--- src/rtl/capture_if.sv ---
// Capture sequencer bundle: sample strobe, run/trigger controls, RAM write port and status.
// The master side drives the controls; the slave side is the capture controller.
interface capture_if #(
    parameter int ADDR_W = 9
);
    logic              wrt_smpl;
    logic              run;
    logic              protTrig;
    logic              chTrig;
    logic [ADDR_W-1:0] trig_pos;
    logic              done_clr;
    logic              we;
    logic [ADDR_W-1:0] waddr;
    logic              triggered;
    logic              capture_done;
    logic [ADDR_W-1:0] trig_addr;
    logic [ADDR_W-1:0] rd_start;
    logic              auto_trig;

    modport master (
        output wrt_smpl, run, protTrig, chTrig, trig_pos, done_clr,
        input  we, waddr, triggered, capture_done, trig_addr, rd_start, auto_trig
    );

    modport slave (
        input  wrt_smpl, run, protTrig, chTrig, trig_pos, done_clr,
        output we, waddr, triggered, capture_done, trig_addr, rd_start, auto_trig
    );
endinterface

--- src/rtl/capture_ctrl.sv ---
// Circular-buffer capture sequencer: pre-trigger fill, armed wait, post-trigger count, done hold.
// Optional forced trigger after a quiet ARMED period when CAP_AUTO_TRIG_EN is defined.
module capture_ctrl #(
    parameter int ADDR_W   = 9,
    parameter int AUTO_CNT = 16
) (
    input  logic      clk,
    input  logic      rst_n,
    capture_if.slave  bus
);
    localparam int CW = ADDR_W + 1;
    localparam logic [CW-1:0]     DEPTH_C  = {1'b1, {ADDR_W{1'b0}}};
    localparam logic [CW-1:0]     CNT_ONE  = {{ADDR_W{1'b0}}, 1'b1};
    localparam logic [ADDR_W-1:0] ADDR_ONE = {{(ADDR_W-1){1'b0}}, 1'b1};

    typedef enum logic [2:0] {
        IDLE  = 3'd0,
        FILL  = 3'd1,
        ARMED = 3'd2,
        POST  = 3'd3,
        DONE  = 3'd4
    } state_t;

    state_t            state_r;
    state_t            state_nxt_s;
    logic [ADDR_W-1:0] waddr_r;
    logic [ADDR_W-1:0] trig_addr_r;
    logic [ADDR_W-1:0] rd_start_r;
    logic [CW-1:0]     smpl_cnt_r;
    logic [CW-1:0]     post_cnt_r;
    logic [CW-1:0]     pre_r;
    logic [CW-1:0]     post_r;
    logic              triggered_r;
    logic              capture_done_r;

    logic              trig_s;
    logic              force_s;
    logic              trig_hit_s;
    logic [ADDR_W-1:0] tp_eff_s;
    logic [CW-1:0]     post_len_s;
    logic              fill_end_s;
    logic              post_end_s;
    logic              we_s;
    logic              start_s;
    logic              arm_trig_s;
    logic              finish_s;
    logic              abort_s;
    logic              release_s;

    assign trig_s     = bus.protTrig & bus.chTrig;
    assign trig_hit_s = trig_s | force_s;
    assign tp_eff_s   = (bus.trig_pos == '0) ? ADDR_ONE : bus.trig_pos;
    assign post_len_s = {1'b0, tp_eff_s};
    assign fill_end_s = (state_r == FILL) & bus.wrt_smpl & ((smpl_cnt_r + CNT_ONE) == pre_r);
    assign post_end_s = (state_r == POST) & bus.wrt_smpl & ((post_cnt_r + CNT_ONE) == post_r);

    // State register
    always_ff @(posedge clk or negedge rst_n) begin
        if (!rst_n) begin
            state_r <= IDLE;
        end else begin
            state_r <= state_nxt_s;
        end
    end

    // Next-state logic; dropping run aborts any active capture
    always_comb begin
        state_nxt_s = state_r;
        case (state_r)
            IDLE: begin
                if (start_s) state_nxt_s = FILL;
                else         state_nxt_s = IDLE;
            end
            FILL: begin
                if (!bus.run)        state_nxt_s = IDLE;
                else if (fill_end_s) state_nxt_s = ARMED;
                else                 state_nxt_s = FILL;
            end
            ARMED: begin
                if (!bus.run)        state_nxt_s = IDLE;
                else if (finish_s)   state_nxt_s = DONE;
                else if (arm_trig_s) state_nxt_s = POST;
                else                 state_nxt_s = ARMED;
            end
            POST: begin
                if (!bus.run)      state_nxt_s = IDLE;
                else if (finish_s) state_nxt_s = DONE;
                else               state_nxt_s = POST;
            end
            DONE: begin
                if (release_s) state_nxt_s = IDLE;
                else           state_nxt_s = DONE;
            end
            default: state_nxt_s = IDLE;
        endcase
    end

    // Per-state strobes; a trigger coincident with the write of a 1-sample post window finishes at once
    always_comb begin
        we_s       = 1'b0;
        start_s    = 1'b0;
        arm_trig_s = 1'b0;
        finish_s   = 1'b0;
        abort_s    = 1'b0;
        release_s  = 1'b0;
        case (state_r)
            IDLE: begin
                start_s = bus.run & ~capture_done_r;
            end
            FILL: begin
                we_s    = bus.wrt_smpl;
                abort_s = ~bus.run;
            end
            ARMED: begin
                we_s       = bus.wrt_smpl;
                abort_s    = ~bus.run;
                arm_trig_s = bus.run & trig_hit_s;
                finish_s   = bus.run & trig_hit_s & bus.wrt_smpl & (post_r == CNT_ONE);
            end
            POST: begin
                we_s     = bus.wrt_smpl;
                abort_s  = ~bus.run;
                finish_s = bus.run & post_end_s;
            end
            DONE: begin
                release_s = bus.done_clr;
            end
            default: begin
                we_s = 1'b0;
            end
        endcase
    end

    // Circular write address, restarted from 0 on every new capture
    always_ff @(posedge clk or negedge rst_n) begin
        if (!rst_n) begin
            waddr_r <= '0;
        end else if (state_r == IDLE) begin
            waddr_r <= '0;
        end else if (we_s) begin
            waddr_r <= waddr_r + ADDR_ONE;
        end
    end

    // Pre/post window lengths, frozen at capture start
    always_ff @(posedge clk or negedge rst_n) begin
        if (!rst_n) begin
            pre_r  <= '0;
            post_r <= '0;
        end else if (start_s) begin
            pre_r  <= DEPTH_C - post_len_s;
            post_r <= post_len_s;
        end
    end

    // Pre-trigger and post-trigger sample counters
    always_ff @(posedge clk or negedge rst_n) begin
        if (!rst_n) begin
            smpl_cnt_r <= '0;
            post_cnt_r <= '0;
        end else begin
            if (state_r == IDLE) begin
                smpl_cnt_r <= '0;
            end else if ((state_r == FILL) && we_s) begin
                smpl_cnt_r <= smpl_cnt_r + CNT_ONE;
            end
            if (state_r == IDLE) begin
                post_cnt_r <= '0;
            end else if (arm_trig_s) begin
                post_cnt_r <= {{ADDR_W{1'b0}}, bus.wrt_smpl};
            end else if ((state_r == POST) && we_s) begin
                post_cnt_r <= post_cnt_r + CNT_ONE;
            end
        end
    end

    // Trigger and completion status
    always_ff @(posedge clk or negedge rst_n) begin
        if (!rst_n) begin
            triggered_r    <= 1'b0;
            trig_addr_r    <= '0;
            capture_done_r <= 1'b0;
            rd_start_r     <= '0;
        end else begin
            if (arm_trig_s) begin
                triggered_r <= 1'b1;
                trig_addr_r <= waddr_r;
            end else if (abort_s || release_s || (state_r == IDLE)) begin
                triggered_r <= 1'b0;
            end
            if (finish_s) begin
                capture_done_r <= 1'b1;
                rd_start_r     <= waddr_r + ADDR_ONE;
            end else if (release_s) begin
                capture_done_r <= 1'b0;
            end
        end
    end

`ifdef CAP_AUTO_TRIG_EN
    localparam logic [AUTO_CNT-1:0] AUTO_MAX = {AUTO_CNT{1'b1}};
    logic [AUTO_CNT-1:0] auto_cnt_r;
    logic                auto_trig_r;

    assign force_s = (state_r == ARMED) & (auto_cnt_r == AUTO_MAX) & ~trig_s;

    // Quiet-period counter: only runs in ARMED, saturates at all-ones
    always_ff @(posedge clk or negedge rst_n) begin
        if (!rst_n) begin
            auto_cnt_r <= '0;
        end else if (state_r != ARMED) begin
            auto_cnt_r <= '0;
        end else if (we_s && (auto_cnt_r != AUTO_MAX)) begin
            auto_cnt_r <= auto_cnt_r + {{(AUTO_CNT-1){1'b0}}, 1'b1};
        end
    end

    // Forced-trigger flag follows the lifetime of triggered
    always_ff @(posedge clk or negedge rst_n) begin
        if (!rst_n) begin
            auto_trig_r <= 1'b0;
        end else if (arm_trig_s) begin
            auto_trig_r <= force_s;
        end else if (abort_s || release_s || (state_r == IDLE)) begin
            auto_trig_r <= 1'b0;
        end
    end

    assign bus.auto_trig = auto_trig_r;
`else
    assign force_s       = 1'b0;
    assign bus.auto_trig = 1'b0 & (AUTO_CNT > 32'sd0);
`endif

    assign bus.we           = we_s;
    assign bus.waddr        = waddr_r;
    assign bus.triggered    = triggered_r;
    assign bus.capture_done = capture_done_r;
    assign bus.trig_addr    = trig_addr_r;
    assign bus.rd_start     = rd_start_r;
endmodule
--- src/flat_wrapper.sv ---
// flat-port wrapper written by rule: the top's interface ports become plain ports
module capture_ctrl_flat 
#(
    parameter int ADDR_W   = 9,
    parameter int AUTO_CNT = 16
)
  (clk, rst_n, bus_wrt_smpl, bus_run, bus_protTrig, bus_chTrig, bus_trig_pos, bus_done_clr, bus_we, bus_waddr, bus_triggered, bus_capture_done, bus_trig_addr, bus_rd_start, bus_auto_trig);
  capture_if #(.ADDR_W(ADDR_W)) bus_i ();
  input  logic clk;
  input  logic rst_n;
  input wire logic [$bits(bus_i.wrt_smpl)-1:0] bus_wrt_smpl;
  input wire logic [$bits(bus_i.run)-1:0] bus_run;
  input wire logic [$bits(bus_i.protTrig)-1:0] bus_protTrig;
  input wire logic [$bits(bus_i.chTrig)-1:0] bus_chTrig;
  input wire logic [$bits(bus_i.trig_pos)-1:0] bus_trig_pos;
  input wire logic [$bits(bus_i.done_clr)-1:0] bus_done_clr;
  output wire logic [$bits(bus_i.we)-1:0] bus_we;
  output wire logic [$bits(bus_i.waddr)-1:0] bus_waddr;
  output wire logic [$bits(bus_i.triggered)-1:0] bus_triggered;
  output wire logic [$bits(bus_i.capture_done)-1:0] bus_capture_done;
  output wire logic [$bits(bus_i.trig_addr)-1:0] bus_trig_addr;
  output wire logic [$bits(bus_i.rd_start)-1:0] bus_rd_start;
  output wire logic [$bits(bus_i.auto_trig)-1:0] bus_auto_trig;
  assign bus_i.wrt_smpl = bus_wrt_smpl;
  assign bus_i.run = bus_run;
  assign bus_i.protTrig = bus_protTrig;
  assign bus_i.chTrig = bus_chTrig;
  assign bus_i.trig_pos = bus_trig_pos;
  assign bus_i.done_clr = bus_done_clr;
  assign bus_we = bus_i.we;
  assign bus_waddr = bus_i.waddr;
  assign bus_triggered = bus_i.triggered;
  assign bus_capture_done = bus_i.capture_done;
  assign bus_trig_addr = bus_i.trig_addr;
  assign bus_rd_start = bus_i.rd_start;
  assign bus_auto_trig = bus_i.auto_trig;
  capture_ctrl #(.ADDR_W(ADDR_W), .AUTO_CNT(AUTO_CNT)) u_core (.clk(clk), .rst_n(rst_n), .bus(bus_i));
endmodule
--- config.mk ---
export PLATFORM = asap7
export DESIGN_NAME = capture_ctrl_flat
export DESIGN_NICKNAME = d
export VERILOG_FILES = /design/src/rtl/capture_if.sv /design/src/rtl/capture_ctrl.sv /design/src/flat_wrapper.sv
export SDC_FILE = /design/constraint.sdc
export NUM_CORES = 1
export LEC_CHECK = 0
export ABC_AREA = 1
export BUFFER_PORTS_ARGS = -buffer_cell BUFx2_ASAP7_75t_R
export CAP_MARGIN = 15
export CORE_AREA = 1 1 12 16.5
export CORNER = BC
export DETAILED_ROUTE_END_ITERATION = 7
export DIE_AREA = 0 0 13 17.5
export HOLD_SLACK_MARGIN = 3.0
export PLACE_DENSITY = 0.68
export SLEW_MARGIN = 20
export SYNTH_ARGS = -nofsm -noshare
export SYNTH_HDL_FRONTEND = slang
export SYNTH_SLANG_ARGS = --single-unit
--- constraint.sdc ---
# times in ps, capacitances in fF
create_clock -name clk -period 260 [get_ports clk]
set_input_delay 13 -clock clk [delete_from_list [all_inputs] [get_ports clk]]
set_output_delay 13 -clock clk [all_outputs]
set_load 2 [all_outputs]
==> impl_metrics.py, run 1 <==
metrics = {
    "global_route": {
        "grt_pass1_wl_um": 1870,
        "gr-usage-m4": 0.0198,
        "grt_max_degree": 70,
        "grtUsagem3": 0.135,
        "grt_util_m2": 0.138,
        "top_usage_layer": "M2",
        "track_usage": 0.0630,
        "grt_pass1_vias": 3970,
        "grt_overflow": 0,
    },
    "place": {
        "port_buffers": 45,
        "placed_cells": 666,
        "globalplace.congestion": 0.567,
        "pre_cts_ws_ps": 6.13,
        "dp_hpwl_um": 866,
    },
    "run_status": {
        "outcome": "complete, no violations",
    },
    "detailed_routing": {
        "m3WireLength_um": 594,
        "num_vias": 4039,
        "drtIter0Drc": 48,
        "dr_wl_m4_um": 88,
        "first_pass_iters": 3,
        "wl_um": 1120,
        "ant_nets": 0,
        "viasPerCell": 5.68,
        "drc": 0,
        "wire_per_inst_um": 1.57,
        "wl_m2_um": 423,
    },
    "critical_path": {
        "path_max_fanout": 9,
        "crit_path_top_delay_cell": "DFFASRHQNx1",
        "worstPathCellList": "NOR2x2 > NAND2x2 > NOR2x2 > NAND2x1 > XNOR2x2 > NAND2x1 > NOR2x1 > NAND2x1 > OAI21x1 > BUFx3 > NOR2x1 > AO21x1",
        "cp-end-kind": "flop",
        "cp_data_required_time_ps": 293,
        "ff2ff_path_depth": 12,
        "path_common_cell": "NAND2x1",
        "reg2reg_from": "u_core.post_cnt_r[1]",
        "startpoint_type": "flop",
        "r2r_slack_ps": 9,
        "critPathKind": "flop to flop",
        "worstPathArrival_ps": 283,
        "max_stage_delay_ps": 52,
        "r2r-end": "u_core.bus.rd_start[6]",
    },
    "pwr": {
        "switching_share": 0.258,
        "pwr-share-seq": 0.399,
        "power_density_mw_per_mm2": 8750,
        "power_frac_comb": 0.067,
        "p_int_uw": 484,
        "p_leak_nw": 41.6,
        "ir_worst_vdd_mv": 4.03,
        "clockPowerShare": 0.534,
        "p_sw_uw": 168,
    },
    "clock_tree": {
        "cts_buffers": 9,
        "cts_tree": "done",
        "htree_levels": 3,
        "cts.path.max_buffers": 2,
        "clk_latency_ps": 46,
        "cts.sinks": 69,
        "root_buffer": "BUFx4",
        "cts.reportedPaths.clkPinSlew_ps": 16,
    },
    "yosys": {
        "yosysSeqAreaShare": 0.433,
        "yosysWarnings": 1,
        "synth_seq_cells": 69,
        "syn_inst": 438,
        "syn_avg_cell_area_um2": 0.138,
        "synth_cell_type_count": 32,
        "syn-cell-area_um2": 60.5,
    },
    "floorplan": {
        "die_w_um": 13,
        "dieArea_um2": 228,
        "die_h_um": 17.5,
        "row_count": 57,
        "core_area_um2": 169,
        "num_io_pins": 47,
        "start_util": 0.358,
    },
    "cells_and_area": {
        "diodes": 0,
        "layout_common_cells": "INVx1 (81), BUFx2 (70), DFFASRHQNx1 (69), TIEHIx1 (69), NOR2x1 (49)",
        "fin_cells": 711,
        "final_layout_size_suffix_gt1_frac": 0.288,
        "area_growth_syn_to_layout_pct": 23.4,
        "ff_latch_area_um2": 26.2,
        "fillers": 808,
        "multi_input_area_um2": 29.3,
        "final_common_cell": "INVx1",
        "fin_nets": 608,
    },
    "timing": {
        "max_slew_margin": 0.460,
        "finalCritPeriodShare": 0.964,
        "fin_skew_ps": 2.84,
        "slew_violations": 0,
        "rsz0062_at_grt": "true",
        "hold_viol": 0,
        "period_needed_ps": 251,
        "tightest_slew_ps": 173,
        "setup_ws_ps": 9.47,
        "fmax_ghz": 3.99,
        "finalSetupViolCount": 0,
    },
    "flow_run": {
        "max_cap_violations": 0,
    },
    "worst_hold_path": {
        "worstHoldStart": "bus_trig_pos[2]",
        "hold_path.class": "primary input to flop",
        "hold_end": "u_core.post_r[2]",
        "whs_path_depth": 4,
    },
}
-- through the flow --
stage / util / total power, mW / area [um2] / hold WS [ps] / setup TNS [ps]
floorplan: - / 0.287 / 63.4 / -3.90 / 0
global placement: 0.416 / 0.303 / 70.2 / 29.4 / 0
detailed placement: 0.416 / 0.304 / 70.2 / 29.6 / 0
CTS: 0.439 / 0.656 / 74.1 / 5.20 / 0
global route: 0.442 / 0.672 / 74.6 / 4.79 / -1.25
finish: 0.442 / 0.652 / 74.6 / 6.56 / 0
-- per-layer routing --
layer  part of all wire  vias to the layer above
M3                 0.53                      153
M4                0.079                       18
M6                    0                        0
M5                0.012                        0
M2                 0.38                     2234
M1                    -                     1634
M7                    0                        -
-- critical path, delay by kind of cell, from the launching register on --
kind            cells  cell delay [ps]
compound gates      2               25
xor+xnor            1               32
simple gates        8              103
buf+inv             1               23
flops               1               52
-- power by group through the flow --
| stage | Clock, mW | Sequential (mW) | Combinational [mW] |
|---|---|---|---|
| CTS | 0.353 | 0.260 | 0.0428 |
| global route | 0.365 | 0.260 | 0.0466 |
| floorplan | 0 | 0.267 | 0.0190 |
| finish | 0.349 | 0.260 | 0.0435 |
| global placement | 0 | 0.268 | 0.0356 |
| detailed placement | 0 | 0.268 | 0.0359 |
-- registers in the layout, indices dropped and copies added (netlist names), 3 cells and up --
name / cells
u_core.bus.rd_start: 9
u_core.bus.trig_addr: 9
u_core.bus.waddr: 9
u_core.post_cnt_r: 10
u_core.post_r: 8
u_core.pre_r: 9
u_core.smpl_cnt_r: 10
u_core.state_r: 3
-- synthesized netlist by cell type (all sizes together) --
| master | n | area, um2 |
|---|---|---|
| AND2 | 13 | 1.14 |
| AND3 | 25 | 2.19 |
| AND5 | 1 | 0.117 |
| AO21 | 37 | 3.27 |
| AO22 | 9 | 1.18 |
| AO32 | 16 | 1.87 |
| AOI21 | 6 | 0.700 |
| AOI22 | 1 | 0.146 |
| BUF | 14 | 1.24 |
| DFFASRHQN | 69 | 26.2 |
| INV | 83 | 3.69 |
| NAND2 | 39 | 3.59 |
| NAND3 | 7 | 1.12 |
| NOR2 | 52 | 4.72 |
| NOR3 | 4 | 0.642 |
| OA21 | 4 | 0.408 |
| OA22 | 1 | 0.146 |
| OAI21 | 10 | 1.17 |
| OAI22 | 4 | 0.583 |
| OR2 | 2 | 0.175 |
| OR4 | 2 | 0.204 |
| TIEHI | 1 | 0.0437 |
| TIELO | 1 | 0.0437 |
| XNOR2 | 4 | 0.642 |
| XOR2 | 33 | 5.29 |
-- how the worst max path moves through the flow --
stage | from | endpoint | slack [ps] | depth (start not counted)
2_1_floorplan | u_core.post_cnt_r[0] | u_core.state_r[0] | 6 | 13
5_1_grt | u_core.post_cnt_r[1] | u_core.bus.rd_start[6] | -0.7 | 12
3_5_place_dp | u_core.post_cnt_r[1] | u_core.bus.rd_start[6] | 6 | 12
4_1_cts | u_core.post_cnt_r[1] | u_core.bus.rd_start[6] | 4 | 12
6_report | u_core.post_cnt_r[1] | u_core.bus.rd_start[6] | 9 | 12
3_3_place_gp | u_core.post_cnt_r[1] | u_core.bus.rd_start[0] | 10 | 12
-- cells by family after synthesis --
kind of cell           after synthesis  synth area share
AO/OA/AOI/OAI                       88             0.156
flip-flops                          69             0.433
buffers and inverters               97            0.0815
AND/OR/NAND/NOR                    145             0.230
other                                2           0.00145
XOR/XNOR                            37            0.0981
-- timing repair --
item	in CTS	in global routing
endpoints found under the hold margin	20	4
gates resized for setup	0	0
setup buffers	0	5
hold buffers	23	1
setup endpoints to repair	0	9
-- layout make-up --
cell class / instances / area share
Multi-Input combinational cell: 270 / 0.393
Tap cell: 114 / 0.0446
Clock inverter: 1 / 0.000977
Sequential cell: 69 / 0.351
Timing Repair Buffer: 89 / 0.0925
Clock buffer: 15 / 0.0281
Inverter: 83 / 0.0495
Tie cell: 70 / 0.0410
Note: power is estimated with default switching activity, not from simulation.
==> run 2: changes to the inputs <==
- PLACE_DENSITY: 0.68 -> 0.66
- clock period: 260 -> 240 ps (I/O delays scaled with it)
==> impl_metrics.py, run 2 (same netlist as run 1, synthesis figures left out) <==
metrics = {
    "global_route": {
        "grt_pass1_vias": 3991,
        "grt_pass1_wl_um": 1880,
        "grt_max_degree": 70,
        "track_usage": 0.0639,
        "grt_overflow": 0,
    },
    "detailed_routing": {
        "first_pass_iters": 2,
        "num_vias": 4103,
        "wire_per_inst_um": 1.59,
        "drtIter0Drc": 65,
        "drc": 0,
        "ant_nets": 0,
        "viasPerCell": 5.70,
        "wl_um": 1150,
    },
    "critical_path": {
        "worstPathArrival_ps": 275,
        "ff2ff_path_depth": 13,
        "path_max_fanout": 3,
        "r2r_slack_ps": -0.9,
        "cp-end-kind": "flop",
        "critPathKind": "flop to flop",
        "startpoint_type": "flop",
        "reg2reg_from": "u_core.post_cnt_r[1]",
        "cp_data_required_time_ps": 274,
        "r2r-end": "u_core.state_r[0]",
    },
    "flow_run": {
        "max_cap_violations": 0,
    },
    "cells_and_area": {
        "final_area_um2": 75.1,
        "final_layout_size_suffix_gt1_frac": 0.300,
        "fin_cells": 720,
        "post-route-util": 0.445,
        "fin_nets": 618,
        "final_common_cell": "INVx1",
        "diodes": 0,
        "area_growth_syn_to_layout_pct": 24.1,
        "layout_common_cells": "INVx1 (81), BUFx2 (69), DFFASRHQNx1 (69), TIEHIx1 (69), NOR2x1 (49)",
        "biggestRegsByFlops": "u_core.post_cnt_r x10, u_core.smpl_cnt_r x10",
    },
    "floorplan": {
        "start_util": 0.358,
        "die_w_um": 13,
        "row_count": 57,
        "core_area_um2": 169,
        "num_io_pins": 47,
        "die_h_um": 17.5,
        "dieArea_um2": 228,
    },
    "timing": {
        "period_needed_ps": 241,
        "tightest_slew_ps": 169,
        "fin_skew_ps": 3.53,
        "slew_violations": 0,
        "setup_ws_ps": -0.872,
        "finalSetupViolCount": 1,
        "max_slew_margin": 0.473,
        "hold_viol": 0,
        "finalCritPeriodShare": 1.00,
        "rsz0062_at_grt": "true",
        "fmax_ghz": 4.15,
    },
    "clock_tree": {
        "clk_latency_ps": 47,
        "cts_tree": "done",
        "root_buffer": "BUFx4",
        "htree_levels": 3,
        "cts.sinks": 69,
        "cts_buffers": 9,
        "cts.path.max_buffers": 2,
        "cts.reportedPaths.clkPinSlew_ps": 18,
    },
    "worst_hold_path": {
        "whs_path_depth": 4,
        "worstHoldStart": "bus_trig_pos[2]",
        "hold_path.class": "primary input to flop",
        "hold_end": "u_core.post_r[2]",
    },
    "pwr": {
        "power_density_mw_per_mm2": 8410,
        "p_leak_nw": 42.4,
        "ir_worst_vdd_mv": 3.70,
        "finalPower_uw": 631,
    },
    "run_status": {
        "outcome": "finished with violations",
        "violations": "negative setup slack",
    },
    "place": {
        "place_area_um2": 71.2,
        "placed_cells": 676,
        "port_buffers": 45,
        "dp_hpwl_um": 863,
        "pre_cts_ws_ps": 1.93,
        "globalplace.congestion": 0.564,
    },
}
## run 2: final cells by class
cell class	instances	area, um2
clock buffers	12	1.40
inverters	83	3.69
flip-flops and latches	69	26.2
fillers	853	93.6
well taps	114	3.32
repair buffers	99	7.84
clock inverters	3	0.233
tie cells	70	3.06
multi-input cells	270	29.3
## run 2: critical path, cell delays in order, from the launching register on
cell         delay (ps)
DFFASRHQNx1          50
NOR2x2               16
BUFx6f               16
XOR2x2               24
XOR2x2               25
NOR2x1               10
NAND2x1              11
NOR2x1               10
NAND2x1               9
OAI21x1              12
BUFx3                17
OAI21x1               9
NOR2x1               10
NAND2x1               8
## run 2: timing repair
| action | in CTS | in global routing |
|---|---|---|
| hold buffers | 22 | 1 |
| endpoints found under the setup margin | 9 | 11 |
| setup buffers | 0 | 5 |
| pin swaps | 0 | 7 |
| hold endpoints to repair | 20 | 4 |
| gates resized for setup | 0 | 1 |
| cloned | 0 | 1 |
## run 2: layer usage
metal | wire [um] | part of all wire | GRT usage
M3 | 616 | 0.54 | 0.139
M5 | 18 | 0.016 | 0.0158
M4 | 96 | 0.084 | 0.0206
M7 | 0 | 0 | 0
M2 | 413 | 0.36 | 0.135
M6 | 0 | 0 | 0
## run 2: stage by stage
stage	hold WS, ps	setup TNS (ps)
after floorplan	-4.90	-39.2
after global placement	28.2	0
after detailed placement	29.0	0
after CTS	3.83	-2.80
after global routing	3.11	-63.4
final	3.61	-0.872
## run 2: worst max-delay path by stage
stage          cells after the start            startpoint  slack (ps)                endpoint
5_1_grt                           14  u_core.post_cnt_r[1]          -9       u_core.state_r[0]
6_report                          13  u_core.post_cnt_r[1]        -0.9       u_core.state_r[0]
2_1_floorplan                     13  u_core.post_cnt_r[0]         -12       u_core.state_r[0]
3_3_place_gp                      13  u_core.post_cnt_r[0]           4       u_core.state_r[0]
3_5_place_dp                      12  u_core.post_cnt_r[1]           2  u_core.bus.rd_start[0]
4_1_cts                           12  u_core.post_cnt_r[1]        -0.7  u_core.bus.rd_start[7]
## run 2: report_power, final
part / switching (mW) / total [mW] / internal (mW) / leakage [nW]
logic: 0.0311 / 0.0469 / 0.0157 / 33.5
clock network: 0.154 / 0.302 / 0.148 / 1.27
registers: 0.0000000000000000833 / 0.282 / 0.282 / 7.62
total: 0.185 / 0.631 / 0.445 / 42.4
==> run 3: changes to the inputs <==
- RECOVER_POWER: not set -> 50
==> impl_metrics.py, run 3 (same netlist as run 1, synthesis figures left out) <==
metrics = {
    "detailed_routing": {
        "ant_nets": 0,
        "drtIter0Drc": 65,
        "viasPerCell": 5.71,
        "dr_wl_m4_um": 98,
        "wl_m2_um": 412,
        "wl_um": 1150,
        "wire_per_inst_um": 1.59,
        "num_vias": 4112,
        "drc": 0,
        "dr.max_layer_used": "M5",
        "m3WireLength_um": 616,
        "first_pass_iters": 2,
    },
    "critical_path": {
        "r2r_slack_ps": -0.9,
        "startpoint_type": "flop",
        "reg2reg_from": "u_core.post_cnt_r[1]",
        "r2r-end": "u_core.state_r[0]",
        "critPathKind": "flop to flop",
        "max_stage_delay_ps": 50,
        "ff2ff_path_depth": 13,
        "cp_top_family": "simple AND/OR/NAND/NOR gates",
        "worstPathArrival_ps": 275,
        "path_max_fanout": 3,
        "worstPathCellList": "NOR2x2 > BUFx6f > XOR2x2 > XOR2x2 > NOR2x1 > NAND2x1 > NOR2x1 > NAND2x1 > OAI21x1 > BUFx3 > OAI21x1 > NOR2x1 > NAND2x1",
        "cp-end-kind": "flop",
        "path_buf_inv": 2,
        "cp_data_required_time_ps": 274,
        "crit_path_top_delay_cell": "DFFASRHQNx1",
    },
    "cells_and_area": {
        "area_growth_syn_to_layout_pct": 24.1,
        "fin_nets": 618,
        "fin_cells": 720,
        "biggestRegsByFlops": "u_core.post_cnt_r x10, u_core.smpl_cnt_r x10",
        "final_area_um2": 75.0,
        "layout_common_cells": "INVx1 (81), BUFx2 (70), DFFASRHQNx1 (69), TIEHIx1 (69), NOR2x1 (49)",
        "final_layout_size_suffix_gt1_frac": 0.300,
        "final_common_cell": "INVx1",
        "diodes": 0,
    },
    "place": {
        "port_buffers": 45,
        "place_area_um2": 71.2,
        "placed_cells": 676,
        "dp_hpwl_um": 863,
        "pre_cts_ws_ps": 1.93,
        "globalplace.congestion": 0.564,
    },
    "global_route": {
        "track_usage": 0.0639,
        "grt_max_degree": 70,
        "grt_pass1_wl_um": 1880,
        "grt_overflow": 0,
        "grt_pass1_vias": 3991,
    },
    "clock_tree": {
        "cts.reportedPaths.clkPinSlew_ps": 18,
        "cts_buffers": 9,
        "cts_tree": "done",
        "clk_latency_ps": 47,
        "htree_levels": 3,
        "cts.path.max_buffers": 2,
        "cts.sinks": 69,
        "root_buffer": "BUFx4",
    },
    "run_status": {
        "outcome": "finished with violations",
        "violations": "negative setup slack",
    },
    "floorplan": {
        "die_w_um": 13,
        "start_util": 0.358,
        "die_h_um": 17.5,
        "row_count": 57,
        "dieArea_um2": 228,
        "num_io_pins": 47,
        "core_area_um2": 169,
    },
    "timing": {
        "hold_viol": 0,
        "finalSetupViolCount": 1,
        "tightest_slew_ps": 233,
        "whs_ps": 3.32,
        "fin_skew_ps": 3.53,
        "max_slew_margin": 0.272,
        "finalCritPeriodShare": 1.00,
        "rsz0062_at_grt": "true",
        "setup_ws_ps": -0.871,
        "period_needed_ps": 241,
        "slew_violations": 0,
        "fmax_ghz": 4.15,
    },
    "pwr": {
        "power_density_mw_per_mm2": 8410,
        "p_leak_nw": 42.4,
        "finalPower_uw": 631,
        "ir_worst_vdd_mv": 3.70,
    },
    "worst_hold_path": {
        "hold_path.class": "primary input to flop",
        "hold_end": "u_core.post_r[2]",
        "worstHoldStart": "bus_trig_pos[2]",
        "whs_path_depth": 4,
    },
    "flow_run": {
        "max_cap_violations": 0,
    },
}
==> run 3: changes by cell type in the layout (fill, tap and decap cells not counted) <==
cell	before	now
BUFx3	28	27
BUFx2	69	70
==> run 3: layer usage <==
metal / up-vias / global-route usage
M6: 0 / 0
M5: 0 / 0.0158
M4: 17 / 0.0206
M7: - / 0
M1: 1653 / -
M2: 2259 / 0.135
M3: 183 / 0.139
==> run 3: metrics by stage <==
| stage | util | TNS, ps |
|---|---|---|
| finish | 0.445 | -0.871 |
| floorplan | - | -39.2 |
| global route | 0.445 | -63.4 |
| global placement | 0.422 | 0 |
| CTS | 0.441 | -2.80 |
| detailed placement | 0.422 | 0 |
==> run 3: worst reg2reg max path, stage by stage (launching register included) <==
cell and delay, ps:
DFFASRHQNx1 50, NOR2x2 16, BUFx6f 16, XOR2x2 25, XOR2x2 25, NOR2x1 10, NAND2x1 11, NOR2x1 11
NAND2x1 9, OAI21x1 12, BUFx3 17, OAI21x1 9, NOR2x1 10, NAND2x1 8
==> run 3: how the worst max path moves through the flow <==
stage / start / end / slack, ps / depth (start not counted)
after floorplan: u_core.post_cnt_r[0] / u_core.state_r[0] / -12 / 13
after global placement: u_core.post_cnt_r[0] / u_core.state_r[0] / 4 / 13
after detailed placement: u_core.post_cnt_r[1] / u_core.bus.rd_start[0] / 2 / 12
after CTS: u_core.post_cnt_r[1] / u_core.bus.rd_start[7] / -0.7 / 12
after global routing: u_core.post_cnt_r[1] / u_core.state_r[0] / -9 / 14
final: u_core.post_cnt_r[1] / u_core.state_r[0] / -0.9 / 13
==> run 3: area by class of cell <==
class                   instances  area, um2
flip-flops and latches         69       26.2
well taps                     114       3.32
repair buffers                 99       7.83
tie cells                      70       3.06
inverters                      83       3.69
multi-input cells             270       29.3
fillers                       853       93.7
clock inverters                 3      0.233
clock buffers                  12       1.40
==> run 3: what timing repair did <==
action	in CTS	in global routing
setup buffers	0	5
pin swaps	0	7
endpoints found under the hold margin	20	4
endpoints found under the setup margin	9	11
gates cloned	0	1
gates resized for setup	0	1
hold buffers	22	1
==> run 3: power breakdown <==
group	internal [mW]	switching (mW)	total, mW
Combinational	0.0156	0.0311	0.0467
Clock	0.148	0.154	0.302
Sequential	0.282	0.0000000000000000833	0.282
Total	0.446	0.185	0.631
